### config.mk
export PLATFORM = ihp-sg13g2
export DESIGN_NAME = adder_n_fifo_flat
export DESIGN_NICKNAME = d
export VERILOG_FILES = /design/src/rtl/adder_n_fifo_if.sv /design/src/rtl/adder_n_fifo.sv /design/src/flat_wrapper.sv
export SDC_FILE = /design/constraint.sdc
export NUM_CORES = 1
export LEC_CHECK = 0
export BUFFER_PORTS_ARGS = -buffer_cell sg13g2_buf_2
export CORE_MARGIN = 24
export CORE_UTILIZATION = 50
export CTS_BUF_LIST = sg13g2_buf_8
export DETAILED_ROUTE_END_ITERATION = 10
export PLACE_DENSITY = 0.71
export SYNTH_ARGS = -nofsm -noshare
export SYNTH_HDL_FRONTEND = slang
export SYNTH_SLANG_ARGS = --single-unit
### constraint.sdc
create_clock -name clk -period 3.6 [get_ports clk]
set_clock_uncertainty 0.15 [all_clocks]
set_input_delay 0.9 -clock clk [delete_from_list [all_inputs] [get_ports clk]]
set_output_delay 0.9 -clock clk [all_outputs]
set_load 0.1 [all_outputs]
### src/rtl/adder_n_fifo_if.sv
// adder_n_fifo_if: per-channel input streams, summed output stream and status of the N-channel adder
interface adder_n_fifo_if #(
  parameter int DW = 16,
  parameter int NUM_IN = 4,
  parameter int CW = 5
);
  logic [NUM_IN*DW-1:0] in_data;
  logic [NUM_IN-1:0] in_valid;
  logic [NUM_IN-1:0] in_ready;
  logic [DW-1:0] s_data;
  logic s_valid;
  logic s_ready;
  logic [CW-1:0] out_count;
  logic ovf;
  modport master (
    output in_data, in_valid, s_ready,
    input in_ready, s_data, s_valid, out_count, ovf
  );
  modport slave (
    input in_data, in_valid, s_ready,
    output in_ready, s_data, s_valid, out_count, ovf
  );
endinterface

### src/rtl/adder_n_fifo.sv
// adder_n_fifo: N-channel buffered adder with per-channel input FIFOs, a joined sum and an output FIFO
module adder_n_fifo #(
  parameter int DW = 16,
  parameter int NUM_IN = 4,
  parameter int FIFO_DEPTH = 16,
  parameter int SAT = 0
) (
  input logic clk,
  input logic rstn,
  adder_n_fifo_if.slave bus
);
  localparam int AW = $clog2(FIFO_DEPTH);
  localparam int CW = $clog2(FIFO_DEPTH + 1);
  localparam int SW = DW + $clog2(NUM_IN);
  localparam logic [CW-1:0] FULL = CW'(FIFO_DEPTH);
  localparam logic [DW-1:0] MAX = {DW{1'b1}};
  logic [DW-1:0] mem [NUM_IN][FIFO_DEPTH];
  logic [DW-1:0] omem [FIFO_DEPTH];
  logic [NUM_IN-1:0][AW-1:0] wr, rd;
  logic [NUM_IN-1:0][CW-1:0] cnt, cnt_nx;
  logic [NUM_IN-1:0] rdy, push, nonempty;
  logic [AW-1:0] owr, ord;
  logic [CW-1:0] ocnt, ocnt_nx;
  logic [SW-1:0] acc;
  logic [DW-1:0] sum;
  logic join_en, pop, over, ovf, valid;
  // join decision uses only registered counts, so an output pop cannot unblock a full output FIFO
  always_comb begin
    acc = '0;
    nonempty = '0;
    cnt_nx = '0;
    for (int i = 0; i < NUM_IN; i++) begin
      nonempty[i] = cnt[i] != '0;
      acc = acc + SW'(mem[i][rd[i]]);
    end
    join_en = (&nonempty) && (ocnt < FULL);
    for (int i = 0; i < NUM_IN; i++)
      cnt_nx[i] = cnt[i] + CW'(push[i]) - CW'(join_en);
    over = acc > SW'(MAX);
    sum = (SAT != 0 && over) ? MAX : acc[DW-1:0];
  end
  assign push = bus.in_valid & bus.in_ready;
  assign valid = ocnt != '0;
  assign pop = valid & bus.s_ready;
  assign ocnt_nx = ocnt + CW'(join_en) - CW'(pop);
  assign bus.in_ready = rdy & {NUM_IN{rstn}};
  assign bus.s_valid = valid;
  assign bus.s_data = valid ? omem[ord] : '0;
  assign bus.out_count = ocnt;
  assign bus.ovf = ovf;
  always_ff @(posedge clk) begin
    for (int i = 0; i < NUM_IN; i++)
      if (push[i]) mem[i][wr[i]] <= bus.in_data[i*DW +: DW];
    if (join_en) omem[owr] <= sum;
  end
  always_ff @(posedge clk) begin
    if (!rstn) begin
      wr <= '0;
      rd <= '0;
      cnt <= '0;
      rdy <= '0;
      owr <= '0;
      ord <= '0;
      ocnt <= '0;
      ovf <= 1'b0;
    end else begin
      for (int i = 0; i < NUM_IN; i++) begin
        if (push[i]) wr[i] <= wr[i] + 1'b1;
        if (join_en) rd[i] <= rd[i] + 1'b1;
        rdy[i] <= cnt_nx[i] < FULL;
      end
      cnt <= cnt_nx;
      if (join_en) owr <= owr + 1'b1;
      if (pop) ord <= ord + 1'b1;
      ocnt <= ocnt_nx;
      ovf <= ovf | (join_en & over);
    end
  end
endmodule

### src/flat_wrapper.sv
// flat-port wrapper written by rule: the top's interface ports become plain ports
module adder_n_fifo_flat 
#(
  parameter int DW = 16,
  parameter int NUM_IN = 4,
  parameter int FIFO_DEPTH = 16,
  parameter int SAT = 0
)
  (clk, rstn, bus_in_data, bus_in_valid, bus_s_ready, bus_in_ready, bus_s_data, bus_s_valid, bus_out_count, bus_ovf);
  adder_n_fifo_if #(.DW(DW), .NUM_IN(NUM_IN), .CW(5)) bus_i ();
  input logic clk;
  input logic rstn;
  input wire logic [$bits(bus_i.in_data)-1:0] bus_in_data;
  input wire logic [$bits(bus_i.in_valid)-1:0] bus_in_valid;
  input wire logic [$bits(bus_i.s_ready)-1:0] bus_s_ready;
  output wire logic [$bits(bus_i.in_ready)-1:0] bus_in_ready;
  output wire logic [$bits(bus_i.s_data)-1:0] bus_s_data;
  output wire logic [$bits(bus_i.s_valid)-1:0] bus_s_valid;
  output wire logic [$bits(bus_i.out_count)-1:0] bus_out_count;
  output wire logic [$bits(bus_i.ovf)-1:0] bus_ovf;
  assign bus_i.in_data = bus_in_data;
  assign bus_i.in_valid = bus_in_valid;
  assign bus_i.s_ready = bus_s_ready;
  assign bus_in_ready = bus_i.in_ready;
  assign bus_s_data = bus_i.s_data;
  assign bus_s_valid = bus_i.s_valid;
  assign bus_out_count = bus_i.out_count;
  assign bus_ovf = bus_i.ovf;
  adder_n_fifo #(.DW(DW), .NUM_IN(NUM_IN), .FIFO_DEPTH(FIFO_DEPTH), .SAT(SAT)) u_core (.clk(clk), .rstn(rstn), .bus(bus_i));
endmodule
### ihp-sg13g2_excerpts/config.mk
# From ihp-sg13g2/config.mk (excerpt)
# A value set with ?= is a default, which the design's own settings replace.
export DONT_USE_CELLS += \
sg13g2_lgcp_1 \
sg13g2_sighold \
sg13g2_slgcp_1 \
sg13g2_dfrbp_2
export CORE_MARGIN ?= 17.5
export PLACE_DENSITY ?= 0.65
export MIN_ROUTING_LAYER    ?= Metal2
export MAX_ROUTING_LAYER    ?= Metal5
### ihp-sg13g2_excerpts/tech.lef
# From ihp-sg13g2/lef/sg13g2_tech.lef (excerpt)
LAYER Metal2
  TYPE ROUTING ;
  DIRECTION VERTICAL ;
  PITCH 0.48 ;
  WIDTH 0.20 ;
END Metal2
LAYER Metal3
  TYPE ROUTING ;
  DIRECTION HORIZONTAL ;
  PITCH 0.42 ;
  WIDTH 0.20 ;
END Metal3
LAYER Metal4
  TYPE ROUTING ;
  DIRECTION VERTICAL ;
  PITCH 0.48 ;
  WIDTH 0.20 ;
END Metal4
LAYER Metal5
  TYPE ROUTING ;
  DIRECTION HORIZONTAL ;
  PITCH 0.42 ;
  WIDTH 0.20 ;
END Metal5
# From ihp-sg13g2/lef/sg13g2_stdcell.lef (excerpt)
SITE CoreSite
  CLASS CORE ;
  SIZE 0.48 BY 3.78 ;
END CoreSite
### ihp-sg13g2_excerpts/setRC.tcl
# From ihp-sg13g2/setRC.tcl (excerpt)
# kohm/um and pF/um, for estimates until the routed wires are extracted.
set_layer_rc -layer Metal2 -resistance 2.53519E-03 -capacitance 1.69121E-04
set_layer_rc -layer Metal3 -resistance 1.54329E-03 -capacitance 1.82832E-04
set_layer_rc -layer Metal4 -resistance 6.31424E-04 -capacitance 1.66454E-04
set_layer_rc -layer Metal5 -resistance 6.84051E-04 -capacitance 8.57431E-05
set_wire_rc -signal -resistance 2.07259E-03 -capacitance 1.73072E-04
set_wire_rc -clock -resistance 2.48603E-03 -capacitance 1.44812E-04
### ihp-sg13g2_excerpts/cells.lib
/* An excerpt, not the whole library; the values are those that the flow read. Cells: for some kinds
   of gate, the type with the most total area after synthesis (run 1). It also covers part of the
   worst setup path after layout (run 1). Delay tables are given for some arcs of that path. The
   other tables are samples, cut to their first index points. Other cells, attributes and tables are
   omitted. */
/* ihp-sg13g2/lib/sg13g2_stdcell_typ_1p20V_25C.lib */
library (sg13g2_stdcell_typ_1p20V_25C) {
  delay_model : table_lookup;
  capacitive_load_unit (1,pf);
  leakage_power_unit : "1pW";
  time_unit : "1ns";
  voltage_unit : "1V";
  nom_temperature : 25;
  nom_voltage : 1.2;
  operating_conditions (sg13g2_stdcell_typ_1p20V_25C) {
    process : 1;
    temperature : 25;
    voltage : 1.2;
  }
  lu_table_template (TIMING_DELAY_7x7ds1) {
    variable_1 : input_net_transition;
    variable_2 : total_output_net_capacitance;
  }
  power_lut_template (passive_POWER_7x1ds1) {
    variable_1 : input_transition_time;
  }
  cell (sg13g2_buf_1) {
    area : 7.2576;
    cell_leakage_power : 110.317;
    pin (X) {
      direction : "output";
      function : "A";
      max_capacitance : 0.3;
    }
    pin (A) {
      direction : "input";
      capacitance : 0.00226339;
      rise_capacitance : 0.00229273;
      fall_capacitance : 0.00223405;
    }
  }
  cell (sg13g2_buf_2) {
    area : 9.072;
    pin (X) {
      direction : "output";
      function : "A";
      max_capacitance : 0.6;
      timing () {
        related_pin : "A";
        timing_sense : positive_unate;
        timing_type : combinational;
        cell_rise (TIMING_DELAY_7x7ds1) {
          index_1 ("0.0186, 0.0966, 0.174, 0.3294, 0.6408, 1.263, 2.5074");
          index_2 ("0.001, 0.0468, 0.078, 0.1296, 0.216, 0.36, 0.6");
          values ( \
            "0.0560683, 0.126202, 0.169967, 0.241918, 0.362315, 0.562233, 0.895548", \
            "0.0935084, 0.164723, 0.20844, 0.280341, 0.400506, 0.601202, 0.934418", \
            "0.117733, 0.190429, 0.234213, 0.306203, 0.42641, 0.626761, 0.960431", \
            "0.152792, 0.229717, 0.272788, 0.344359, 0.46425, 0.664215, 0.997503", \
            "0.200937, 0.287749, 0.330368, 0.401223, 0.520785, 0.719891, 1.05289", \
            "0.26609, 0.368462, 0.411913, 0.48229, 0.601108, 0.800279, 1.13212", \
            "0.354724, 0.48041, 0.528316, 0.600564, 0.719995, 0.917843, 1.24889" \
          );
        }
      }
    }
    pin (A) {
      direction : "input";
      capacitance : 0.00261926;
      rise_capacitance : 0.002663;
      fall_capacitance : 0.00257552;
    }
  }
  cell (sg13g2_dfrbpq_1) {
    area : 48.9888;
    cell_leakage_power : 510.516;
    pin (Q) {
      direction : "output";
      function : "IQ";
      max_capacitance : 0.3;
    }
    pin (CLK) {
      direction : "input";
      capacitance : 0.00276968;
      rise_capacitance : 0.00296935;
      fall_capacitance : 0.00253673;
      internal_power () {
        rise_power (passive_POWER_7x1ds1) {
          index_1 ("0.0186, 0.0966");
          values ( \
            "0.0110468, 0.0106605" \
          );
        }
      }
    }
    pin (D) {
      direction : "input";
      capacitance : 0.00141962;
      rise_capacitance : 0.00140953;
      fall_capacitance : 0.00142972;
    }
    pin (RESET_B) {
      direction : "input";
      capacitance : 0.00508666;
      rise_capacitance : 0.00509659;
      fall_capacitance : 0.00507838;
    }
    ff (IQ,IQN) {
      clear : "RESET_B'";
      clocked_on : "CLK";
      next_state : "D";
    }
  }
  cell (sg13g2_mux2_1) {
    area : 18.144;
    cell_leakage_power : 246.339;
    pin (X) {
      direction : "output";
      function : "(!S*A0)+(S*A1)";
      max_capacitance : 0.3;
    }
    pin (A0) {
      direction : "input";
      capacitance : 0.00278055;
      rise_capacitance : 0.00282301;
      fall_capacitance : 0.00273808;
    }
    pin (A1) {
      direction : "input";
      capacitance : 0.00288461;
      rise_capacitance : 0.0029269;
      fall_capacitance : 0.00284232;
    }
    pin (S) {
      direction : "input";
      capacitance : 0.00505031;
      rise_capacitance : 0.00509659;
      fall_capacitance : 0.00500403;
    }
  }
  cell (sg13g2_nand2_1) {
    area : 7.2576;
    pin (Y) {
      direction : "output";
      function : "!(A*B)";
      max_capacitance : 0.3;
      timing () {
        related_pin : "B";
        timing_sense : negative_unate;
        timing_type : combinational;
        cell_fall (TIMING_DELAY_7x7ds1) {
          index_1 ("0.0186, 0.0966, 0.174, 0.3294, 0.6408, 1.263, 2.5074");
          index_2 ("0.001, 0.0234, 0.039, 0.0648, 0.108, 0.18, 0.3");
          values ( \
            "0.0350609, 0.128175, 0.191859, 0.297118, 0.473446, 0.766725, 1.25585", \
            "0.0596944, 0.16506, 0.229528, 0.335047, 0.5114, 0.805367, 1.2942", \
            "0.0739712, 0.196359, 0.264002, 0.370969, 0.547623, 0.84148, 1.33094", \
            "0.0923331, 0.247586, 0.323694, 0.43819, 0.618674, 0.913244, 1.40263", \
            "0.116725, 0.327295, 0.421046, 0.55329, 0.750662, 1.05624, 1.54838", \
            "0.151386, 0.445147, 0.56843, 0.735453, 0.970356, 1.31214, 1.83084", \
            "0.202186, 0.606791, 0.781096, 1.00635, 1.30755, 1.72415, 2.31785" \
          );
        }
      }
    }
    pin (A) {
      direction : "input";
      capacitance : 0.00288593;
      rise_capacitance : 0.00292764;
      fall_capacitance : 0.00284422;
    }
    pin (B) {
      direction : "input";
      capacitance : 0.00297812;
      rise_capacitance : 0.00309603;
      fall_capacitance : 0.0028602;
    }
  }
}
The excerpt's cells in the synthesized netlist (run 1)
{"cell_type": "dfrbpq_1", "count": 1354, "area_um2": 66330.8}
{"cell_type": "mux2_1", "count": 1285, "area_um2": 23315.0}
{"cell_type": "buf_1", "count": 485, "area_um2": 3519.9}
{"cell_type": "nand2_1", "count": 89, "area_um2": 645.9}
{"cell_type": "buf_2", "count": 43, "area_um2": 390.1}
{"cell_type": "other types (33)", "count": 1240, "area_um2": 23602.6}
{"cell_type": "total", "count": 4496, "area_um2": 117804.5}

Worst setup path after layout (run 1), arc by arc
With extracted wires. A load is pins plus wire; the timer also models wire resistance, so a delay can differ from the table's value at that load.
{"block": "layout_path_start", "path_type": "register -> register", "launch_clock_arrival_ns": 0.4906}
{"cell_type": "dfrbpq_2", "pins": "CLK to Q", "edges": "rise to fall", "wire_delay_in_ns": 0.0000, "input_transition_ns": 0.0326, "fanout": 3, "output_load_pF": 0.0251, "cell_delay_ns": 0.2063, "out_arrival_ns": 0.6969}
{"cell_type": "buf_8", "pins": "A to X", "edges": "fall to fall", "wire_delay_in_ns": 0.0001, "input_transition_ns": 0.0510, "fanout": 6, "output_load_pF": 0.0399, "cell_delay_ns": 0.0920, "out_arrival_ns": 0.7890}
{"cell_type": "mux4_1", "pins": "S0 to X", "edges": "fall to rise", "wire_delay_in_ns": 0.0004, "input_transition_ns": 0.0303, "fanout": 2, "output_load_pF": 0.0160, "cell_delay_ns": 0.2351, "out_arrival_ns": 1.0246}
{"cell_type": "mux4_1", "pins": "A3 to X", "edges": "rise to rise", "wire_delay_in_ns": 0.0004, "input_transition_ns": 0.0840, "fanout": 4, "output_load_pF": 0.0210, "cell_delay_ns": 0.2397, "out_arrival_ns": 1.2646}
{"cell_type": "buf_1", "pins": "A to X", "edges": "rise to rise", "wire_delay_in_ns": 0.0006, "input_transition_ns": 0.1046, "fanout": 1, "output_load_pF": 0.0041, "cell_delay_ns": 0.0942, "out_arrival_ns": 1.3594}
{"cell_type": "or3_1", "pins": "A to X", "edges": "rise to rise", "wire_delay_in_ns": 0.0000, "input_transition_ns": 0.0294, "fanout": 3, "output_load_pF": 0.0118, "cell_delay_ns": 0.1029, "out_arrival_ns": 1.4623}
{"cell_type": "and3_1", "pins": "B to X", "edges": "rise to rise", "wire_delay_in_ns": 0.0001, "input_transition_ns": 0.0577, "fanout": 2, "output_load_pF": 0.0100, "cell_delay_ns": 0.1451, "out_arrival_ns": 1.6075}
{"cell_type": "and4_2", "pins": "A to X", "edges": "rise to rise", "wire_delay_in_ns": 0.0001, "input_transition_ns": 0.0576, "fanout": 5, "output_load_pF": 0.0378, "cell_delay_ns": 0.2377, "out_arrival_ns": 1.8454}
{"cell_type": "nor4_2", "pins": "B to Y", "edges": "rise to fall", "wire_delay_in_ns": 0.0007, "input_transition_ns": 0.1119, "fanout": 1, "output_load_pF": 0.0071, "cell_delay_ns": 0.0738, "out_arrival_ns": 1.9198}
{"cell_type": "nor4_2", "pins": "A to Y", "edges": "fall to rise", "wire_delay_in_ns": 0.0001, "input_transition_ns": 0.0485, "fanout": 3, "output_load_pF": 0.0190, "cell_delay_ns": 0.2286, "out_arrival_ns": 2.1485}
{"cell_type": "buf_1", "pins": "A to X", "edges": "rise to rise", "wire_delay_in_ns": 0.0005, "input_transition_ns": 0.2115, "fanout": 1, "output_load_pF": 0.0070, "cell_delay_ns": 0.1288, "out_arrival_ns": 2.2778}
{"cell_type": "nand3_1", "pins": "A to Y", "edges": "rise to fall", "wire_delay_in_ns": 0.0001, "input_transition_ns": 0.0434, "fanout": 1, "output_load_pF": 0.0068, "cell_delay_ns": 0.0886, "out_arrival_ns": 2.3664}
{"cell_type": "(+4 left out)"}
{"cell_type": "a22oi_1", "pins": "A1 to Y", "edges": "rise to fall", "wire_delay_in_ns": 0.0000, "input_transition_ns": 0.0602, "fanout": 1, "output_load_pF": 0.0044, "cell_delay_ns": 0.0766, "out_arrival_ns": 2.8882}
{"cell_type": "o21ai_1", "pins": "A2 to Y", "edges": "fall to rise", "wire_delay_in_ns": 0.0000, "input_transition_ns": 0.0704, "fanout": 3, "output_load_pF": 0.0175, "cell_delay_ns": 0.1972, "out_arrival_ns": 3.0854}
{"cell_type": "nand2_1", "pins": "B to Y", "edges": "rise to fall", "wire_delay_in_ns": 0.0002, "input_transition_ns": 0.2024, "fanout": 2, "output_load_pF": 0.0100, "cell_delay_ns": 0.1289, "out_arrival_ns": 3.2145}
{"cell_type": "a221oi_1", "pins": "A2 to Y", "edges": "fall to rise", "wire_delay_in_ns": 0.0001, "input_transition_ns": 0.0874, "fanout": 1, "output_load_pF": 0.0049, "cell_delay_ns": 0.1800, "out_arrival_ns": 3.3946}
{"cell_type": "buf_2", "pins": "A to X", "edges": "rise to rise", "wire_delay_in_ns": 0.0000, "input_transition_ns": 0.1297, "fanout": 4, "output_load_pF": 0.0163, "cell_delay_ns": 0.1278, "out_arrival_ns": 3.5225}
{"cell_type": "nand3_1", "pins": "A to Y", "edges": "rise to fall", "wire_delay_in_ns": 0.0002, "input_transition_ns": 0.0470, "fanout": 1, "output_load_pF": 0.0098, "cell_delay_ns": 0.1083, "out_arrival_ns": 3.6309}
{"cell_type": "a21oi_2", "pins": "A1 to Y", "edges": "fall to rise", "wire_delay_in_ns": 0.0002, "input_transition_ns": 0.1056, "fanout": 2, "output_load_pF": 0.0149, "cell_delay_ns": 0.1127, "out_arrival_ns": 3.7438}
{"cell_type": "nor4_2", "pins": "D to Y", "edges": "rise to fall", "wire_delay_in_ns": 0.0004, "input_transition_ns": 0.0891, "fanout": 1, "output_load_pF": 0.0068, "cell_delay_ns": 0.0542, "out_arrival_ns": 3.7984}
{"cell_type": "xnor2_1", "pins": "A to Y", "edges": "fall to fall", "wire_delay_in_ns": 0.0001, "input_transition_ns": 0.0372, "fanout": 1, "output_load_pF": 0.0122, "cell_delay_ns": 0.1280, "out_arrival_ns": 3.9264}
{"cell_type": "buf_8", "pins": "A to X", "edges": "fall to fall", "wire_delay_in_ns": 0.0002, "input_transition_ns": 0.0948, "fanout": 6, "output_load_pF": 0.0589, "cell_delay_ns": 0.1191, "out_arrival_ns": 4.0457}
{"cell_type": "buf_16", "pins": "A to X", "edges": "fall to fall", "wire_delay_in_ns": 0.0024, "input_transition_ns": 0.0387, "fanout": 8, "output_load_pF": 0.0335, "cell_delay_ns": 0.0784, "out_arrival_ns": 4.1264}
{"cell_type": "mux2_1", "pins": "A1 to X", "edges": "fall to fall", "wire_delay_in_ns": 0.0003, "input_transition_ns": 0.0227, "fanout": 1, "output_load_pF": 0.0047, "cell_delay_ns": 0.1111, "out_arrival_ns": 4.2379}
{"block": "layout_capture", "arrival_time_ns": 4.2379, "required_time_ns": 3.8196, "path_slack_ns": -0.4184}

==> flow_metrics.py, run 1 <==
metrics = {
    "global_route": {
        "grt_start_max_net_pins": 17,
        "antenna_found_initial": 0,
        "gr-total-overflow": 0,
        "grt_usage_pct": 9.52,
        "grt_first_pass_wirelength_um": 322000,
        "grt_pass1_vias": 42300,
    },
    "setup_path": {
        "worstSetupStartpointType": "register",
        "path_buf_inv": 8,
        "path_class": "register to register",
        "crit_fanout": 8,
        "cpPeakStageDelay_ns": 0.24,
        "r2r_cells": 27,
        "end_kind": "register",
        "cp_slowest_cell": "mux4_1",
        "critical_path_depth": 27,
        "crit_arrival_ns": 4.24,
        "path_delay_family": "simple AND/OR/NAND/NOR gates",
        "required_ns": 3.82,
    },
    "flow_run": {
        "maxCapViolCount": 0,
    },
    "finish": {
        "final_nets": 6619,
        "final_common_cell": "tiehi",
        "layout-drive-gt1-share_pct": 9.15,
        "final_cell_mix": "tiehi (1354), dfrbpq_1 (1351), mux2_1 (1283)",
        "area_delta_synth_final_pct": 17.5,
    },
    "sta": {
        "min_period_over_period_pct": 112,
        "max_freq_ghz": 0.249,
        "tightest_slew_ns": 0.863,
        "grt_setup_unrepaired": "yes",
        "holdWs_ns": 0.144,
        "relSlewSlack_pct": 65.6,
        "fin_ws_ns": -0.418,
        "fanout_violations": 1,
        "slew_viol_final": 0,
        "hold_viol_final": 0,
        "setup_viol": 97,
        "fin_crit_ns": 4.02,
        "tns_ns": -30.60,
    },
    "floorplanning": {
        "start_util_pct": 50.6,
        "die_x_um": 533,
        "core-area_um2": 233000,
        "die_area_um2": 285000,
        "die_y_um": 533,
        "num_rows": 127,
        "taps": 0,
        "ioPinCount": 98,
    },
    "detailed_routing": {
        "avgViaCountPerCell": 5.92,
        "ant_nets": 0,
        "wl_metal2_um": 113000,
        "first_pass_iters": 5,
        "routed-wl-metal4_um": 3790,
        "wirelength_um": 214000,
        "drt_iter0_drc": 1537,
        "routedWlPerCell_um": 32.6,
        "dr_total_vias": 38800,
        "drc": 0,
        "metal3_length_um": 97400,
    },
    "power_and_ir_drop": {
        "pwr_density_cell_nw_per_um2": 291,
        "worst_ir_drop_vdd_v": 0.0302,
        "switchingPower_uw": 9010,
        "seq_power_share_pct": 52.3,
        "p_leak_uw": 6.77,
        "intPower_uw": 31200,
        "p_clk_share_pct": 21.2,
        "netSwitchingFraction_pct": 22.4,
        "comb_power_share_pct": 26.5,
    },
    "clock_network": {
        "cts_tree": "done",
        "root_buffer": "buf_8",
        "insertion_delay_ns": 0.49,
        "htreeDepth": 5,
        "path_clk_slew_ns": 0.03,
        "clock-sinks": 1354,
        "ctsLongestPathBuffers": 4,
        "cts_made_buffers": 219,
    },
    "place": {
        "port_buffers": 97,
        "dpl.hpwl_um": 159000,
        "place.gp.congestion": 0.476,
    },
    "synth": {
        "synthMuxAreaShare_pct": 32.3,
        "synth_cell_types": 38,
        "avgSynthCellArea_um2": 26.2,
        "yosysSeqAreaShare_pct": 56.3,
        "synth_comb_area_leader": "multiplexers",
        "netlist_area_um2": 118000,
        "synthXorXnorAreaFrac_pct": 1.74,
        "ys.flop_type": "dfrbpq_1",
        "synth_seq_cells": 1354,
        "synth_compound_area_share_pct": 1.57,
        "syn_inst": 4496,
        "ys_warn_count": 1,
        "yosys.area_share.simple_pct": 4.04,
    },
    "status": {
        "outcome": "finished with violations",
        "violations": "max-fanout violations, negative setup slack",
    },
    "worst_hold_path": {
        "hp-class": "register to register",
        "whs_path_depth": 2,
    },
}
-- synthesized netlist by cell type, drive strengths merged (13+ instances only) --
| cell type | n | share of area [%] |
|---|---|---|
| a21o | 13 | 0.14 |
| a21oi | 76 | 0.61 |
| a221oi | 14 | 0.17 |
| a22oi | 24 | 0.22 |
| and2 | 50 | 0.39 |
| buf | 560 | 3.9 |
| dfrbpq | 1354 | 56 |
| inv | 34 | 0.16 |
| mux2 | 1285 | 20 |
| mux4 | 387 | 13 |
| nand2 | 90 | 0.56 |
| nand2b | 27 | 0.21 |
| nand3 | 36 | 0.28 |
| nor2 | 184 | 1.1 |
| nor2b | 36 | 0.28 |
| nor3 | 40 | 0.31 |
| nor4 | 19 | 0.21 |
| o21ai | 55 | 0.42 |
| or2 | 25 | 0.19 |
| or3 | 14 | 0.15 |
| xnor2 | 93 | 1.1 |
| xor2 | 48 | 0.59 |
-- worst register-to-register path, stage by stage (launching register included) --
cell and delay [ns]:
dfrbpq_2 0.21, buf_8 0.09, mux4_1 0.24, mux4_1 0.24
buf_1 0.09, or3_1 0.10, and3_1 0.15, and4_2 0.24
nor4_2 0.07, nor4_2 0.23, buf_1 0.13, nand3_1 0.09
buf_4 0.12, buf_8 0.08, a21oi_2 0.10, mux2_1 0.15
a22oi_1 0.08, o21ai_1 0.20, nand2_1 0.13, a221oi_1 0.18
buf_2 0.13, nand3_1 0.11, a21oi_2 0.11, nor4_2 0.05
xnor2_1 0.13, buf_8 0.12, buf_16 0.08, mux2_1 0.11
-- power by group through the flow --
| stage | clock, uW | combinational [uW] | sequential (uW) |
|---|---|---|---|
| after global placement | 0 | 8120 | 21300 |
| after floorplan | 0 | 5040 | 21200 |
| after global routing | 9140 | 11500 | 21100 |
| after CTS | 8600 | 9860 | 21100 |
| final | 8540 | 10600 | 21100 |
| after detailed placement | 0 | 8250 | 21300 |
-- state kept, by name (all words and copies together) (netlist names), 4 cells and up, named ones only --
register / cells
u_core.ord: 4
u_core.cnt: 20
u_core.wr: 16
u_core.bus.out_count: 5
u_core.rd: 16
u_core.owr: 4
u_core.rdy: 4
u_core.mem: 1024
u_core.omem: 256
-- final timing paths --
path	startpoint	endpoint	slack (ns)
setup / recovery	u_core.rd[5]	u_core.omem[1][15]	-0.42
hold / removal	u_core.omem[7][13]	u_core.omem[7][13]	0.14
setup reg to reg	u_core.rd[5]	u_core.omem[1][15]	-0.42
hold reg to reg	u_core.omem[7][13]	u_core.omem[7][13]	0.14
-- area by class of cell --
type | count | area [um2]
flip-flops and latches | 1354 | 66300
clock inverters | 3 | 16.3
fillers | 11100 | 94500
inverters | 34 | 191
tie cells | 1354 | 9830
repair buffers | 1038 | 9780
diodes | 1 | 5.44
clock buffers | 230 | 5430
multi-input cells | 2547 | 46900
-- logic make-up after synthesis --
| family | after synthesis |
|---|---|
| compound gates | 182 |
| xor+xnor | 141 |
| buf+inv | 594 |
| flops | 1354 |
| mux | 1672 |
| other cells | 1 |
| simple gates | 552 |
-- per-layer routing --
metal	part of all wire, %	vias up	global-route usage (%)
Metal1	-	20500	-
Metal2	53	17900	22.6
Metal3	45	526	16.0
Metal4	1.8	5	0.122
Metal5	0.0093	-	0
-- through the flow --
stage	setup slack, ns	total power [uW]	utilization, %	area, um2	instances
after floorplan	-0.125	26300	-	128000	5849
final	-0.418	40200	59.4	138000	6561
after detailed placement	-0.466	29500	56.5	132000	6248
after global placement	-0.373	29400	56.5	132000	6248
after CTS	-0.314	39500	59.3	138000	6569
after global routing	-0.711	41700	59.4	138000	6560
-- repair_timing --
action,CTS,global route
pin swaps,55,23
setup endpoints to repair,81,160
setup buffers,94,17
gates resized for setup,69,40
cloned,0,0
hold buffers,0,0
Note: power is estimated with default switching activity, not from simulation.
==> run 2: changes to the inputs <==
--- a/config.mk
+++ b/config.mk
@@ -8,9 +8,10 @@
 export BUFFER_PORTS_ARGS = -buffer_cell sg13g2_buf_2
 export CORE_MARGIN = 24
 export CORE_UTILIZATION = 50
-export CTS_BUF_LIST = sg13g2_buf_8
+export CTS_BUF_LIST = sg13g2_buf_2
 export DETAILED_ROUTE_END_ITERATION = 10
 export PLACE_DENSITY = 0.71
+export RECOVER_POWER = 25
 export SYNTH_ARGS = -nofsm -noshare
 export SYNTH_HDL_FRONTEND = slang
 export SYNTH_SLANG_ARGS = --single-unit
==> run 2 against run 1 <==
The flow still finishes with violations (max-fanout violations, negative setup slack). Sequential power about the same. Sequential share of layout area increased by 0.070 points. Largest power group unchanged. Via count increased by 2.9%. First-iteration DRC count increased by 2.3%. Worst setup slack improved by 0.0032 ns. Combinational power decreased by 5%. Highest routed layer unchanged. Flip-flop and latch count unchanged. Die area unchanged. Wire length increased by 1.6%. Largest cell class unchanged. Clock power decreased by 27%.
==> flow_metrics.py, run 2 (synthesis results as in run 1) <==
metrics = {
    "floorplanning": {
        "core-area_um2": 233000,
        "num_rows": 127,
        "start_util_pct": 50.6,
        "taps": 0,
        "die_x_um": 533,
        "die_area_um2": 285000,
        "ioPinCount": 98,
        "die_y_um": 533,
    },
    "sta": {
        "grt_setup_unrepaired": "yes",
        "slew_viol_final": 0,
        "relSlewSlack_pct": 67.2,
        "tns_ns": -26.11,
        "setup_viol": 81,
        "max_freq_ghz": 0.249,
        "fin_ws_ns": -0.415,
        "fanout_violations": 1,
        "tightest_slew_ns": 0.822,
        "fin_crit_ns": 4.02,
        "min_period_over_period_pct": 112,
        "hold_viol_final": 0,
    },
    "detailed_routing": {
        "avgViaCountPerCell": 5.76,
        "wirelength_um": 217000,
        "routedWlPerCell_um": 31.4,
        "drc": 0,
        "dr_total_vias": 40000,
        "drt_iter0_drc": 1573,
        "ant_nets": 0,
        "first_pass_iters": 5,
    },
    "clock_network": {
        "insertion_delay_ns": 0.87,
        "clock-sinks": 1354,
        "path_clk_slew_ns": 0.05,
        "ctsLongestPathBuffers": 4,
        "cts_made_buffers": 400,
        "cts_tree": "done",
        "root_buffer": "buf_2",
        "htreeDepth": 6,
    },
    "global_route": {
        "use_metal2_pct": 22.6,
        "gr-total-overflow": 0,
        "grt_use_metal3_pct": 16.2,
        "grt_usage_pct": 9.60,
        "antenna_found_initial": 1,
        "grt_use_metal4_pct": 0.0676,
        "grt-busiest-layer": "Metal2",
        "grt_start_max_net_pins": 17,
        "grt_pass1_vias": 43200,
        "grt_first_pass_wirelength_um": 325000,
    },
    "finish": {
        "final_nets": 6826,
        "final_common_cell": "tiehi",
        "final_cell_mix": "tiehi (1354), dfrbpq_1 (1348), mux2_1 (1283)",
        "finish.utilization_pct": 59.3,
        "area_delta_synth_final_pct": 17.4,
        "diodes": 0,
        "largest_reg_flops": 1024,
        "nFillCells": 11400,
        "stdcell_count": 6934,
        "layout-drive-gt1-share_pct": 11.4,
    },
    "place": {
        "place.gp.congestion": 0.476,
        "dp_slack_ns": -0.466,
        "port_buffers": 97,
        "placed_cells": 6248,
        "dpl.hpwl_um": 159000,
    },
    "setup_path": {
        "critPathMostFrequentCell": "buf_2",
        "crit_arrival_ns": 4.57,
        "worstSetupStartpointType": "register",
        "path_class": "register to register",
        "crit_fanout": 8,
        "end_kind": "register",
        "reg2reg_slack_ns": -0.42,
        "cpPeakStageDelay_ns": 0.23,
        "required_ns": 4.16,
        "cp_slowest_cell": "mux4_1",
    },
    "power_and_ir_drop": {
        "finalPower_uw": 37200,
        "intPower_uw": 28200,
        "p_leak_uw": 6.68,
        "switchingPower_uw": 8980,
        "p_clk_share_pct": 16.7,
        "seq_power_share_pct": 56.2,
        "comb_power_share_pct": 27.0,
        "netSwitchingFraction_pct": 24.1,
        "pwr_density_cell_nw_per_um2": 269,
        "worst_ir_drop_vdd_v": 0.0277,
    },
    "status": {
        "violations": "max-fanout violations, negative setup slack",
        "outcome": "finished with violations",
    },
    "flow_run": {
        "maxCapViolCount": 0,
    },
    "worst_hold_path": {
        "hp-class": "register to register",
    },
}
## run 2: changes by cell type in the layout (fill, tap and decap cells not counted), moves of 4 or more
cell / delta
buf_2: +404
buf_1: -29
inv_2: +13
dlygate4sd3_1: +61
a21oi_1: -6
buf_8: -243
buf_4: +4
a21oi_2: +6
inv_1: +163
## run 2: per-layer routing
layer | part of all wire [%] | vias up | routed length (um)
Metal4 | 1.5 | 6 | 3350
Metal3 | 46 | 487 | 99100
Metal5 | 0.017 | - | 36
Metal1 | - | 20900 | -
Metal2 | 53 | 18600 | 115000
## run 2: timing repair
action                                  4_1_cts  5_1_grt
setup buffers                                29       19
hold buffers                                  6       55
endpoints found under the hold margin         8      164
endpoints found under the setup margin       92      126
gates cloned                                  0        0
pin swaps                                    34       46
resized for setup                            36       72
## run 2: cell type report
class | instances | area (um2) | area share [%]
clock buffer | 401 | 3640 | 2.63
clock inverter | 180 | 1010 | 0.732
inverter | 34 | 187 | 0.135
multi-input combinational | 2547 | 46900 | 33.9
sequential | 1354 | 66300 | 48.0
tie | 1354 | 9830 | 7.11
timing repair buffer | 1064 | 10300 | 7.48
## run 2: final timing paths
kind,from,depth (start not counted),end
worst max-delay path,u_core.rd[0],29,u_core.omem[11][15]
worst max register to register,u_core.rd[0],29,u_core.omem[11][15]
worst min-delay path,u_core.omem[7][13],2,u_core.omem[7][13]
worst min register to register,u_core.omem[7][13],2,u_core.omem[7][13]
## run 2: power groups by stage
| stage | clock network (uW) | registers [uW] | logic [uW] |
|---|---|---|---|
| after detailed placement | 0 | 21300 | 8250 |
| after global routing | 6910 | 20900 | 10900 |
| after CTS | 6190 | 20900 | 8550 |
| after global placement | 0 | 21300 | 8120 |
| final | 6230 | 20900 | 10100 |
| after floorplan | 0 | 21200 | 5040 |
## run 2: critical path: cells and delay by family, from the launching register on
family	cells	cell delay, ns
buf+inv	9	1.08
simple gates	7	0.79
xor+xnor	1	0.15
compound gates	10	1.18
flops	1	0.22
mux	2	0.32
## run 2: stage by stage
stage	area, um2	hold WS, ns
global route	138000	0.0336
CTS	137000	0.00131
global placement	132000	0.134
finish	138000	0.150
floorplan	128000	0.112
detailed placement	132000	0.139
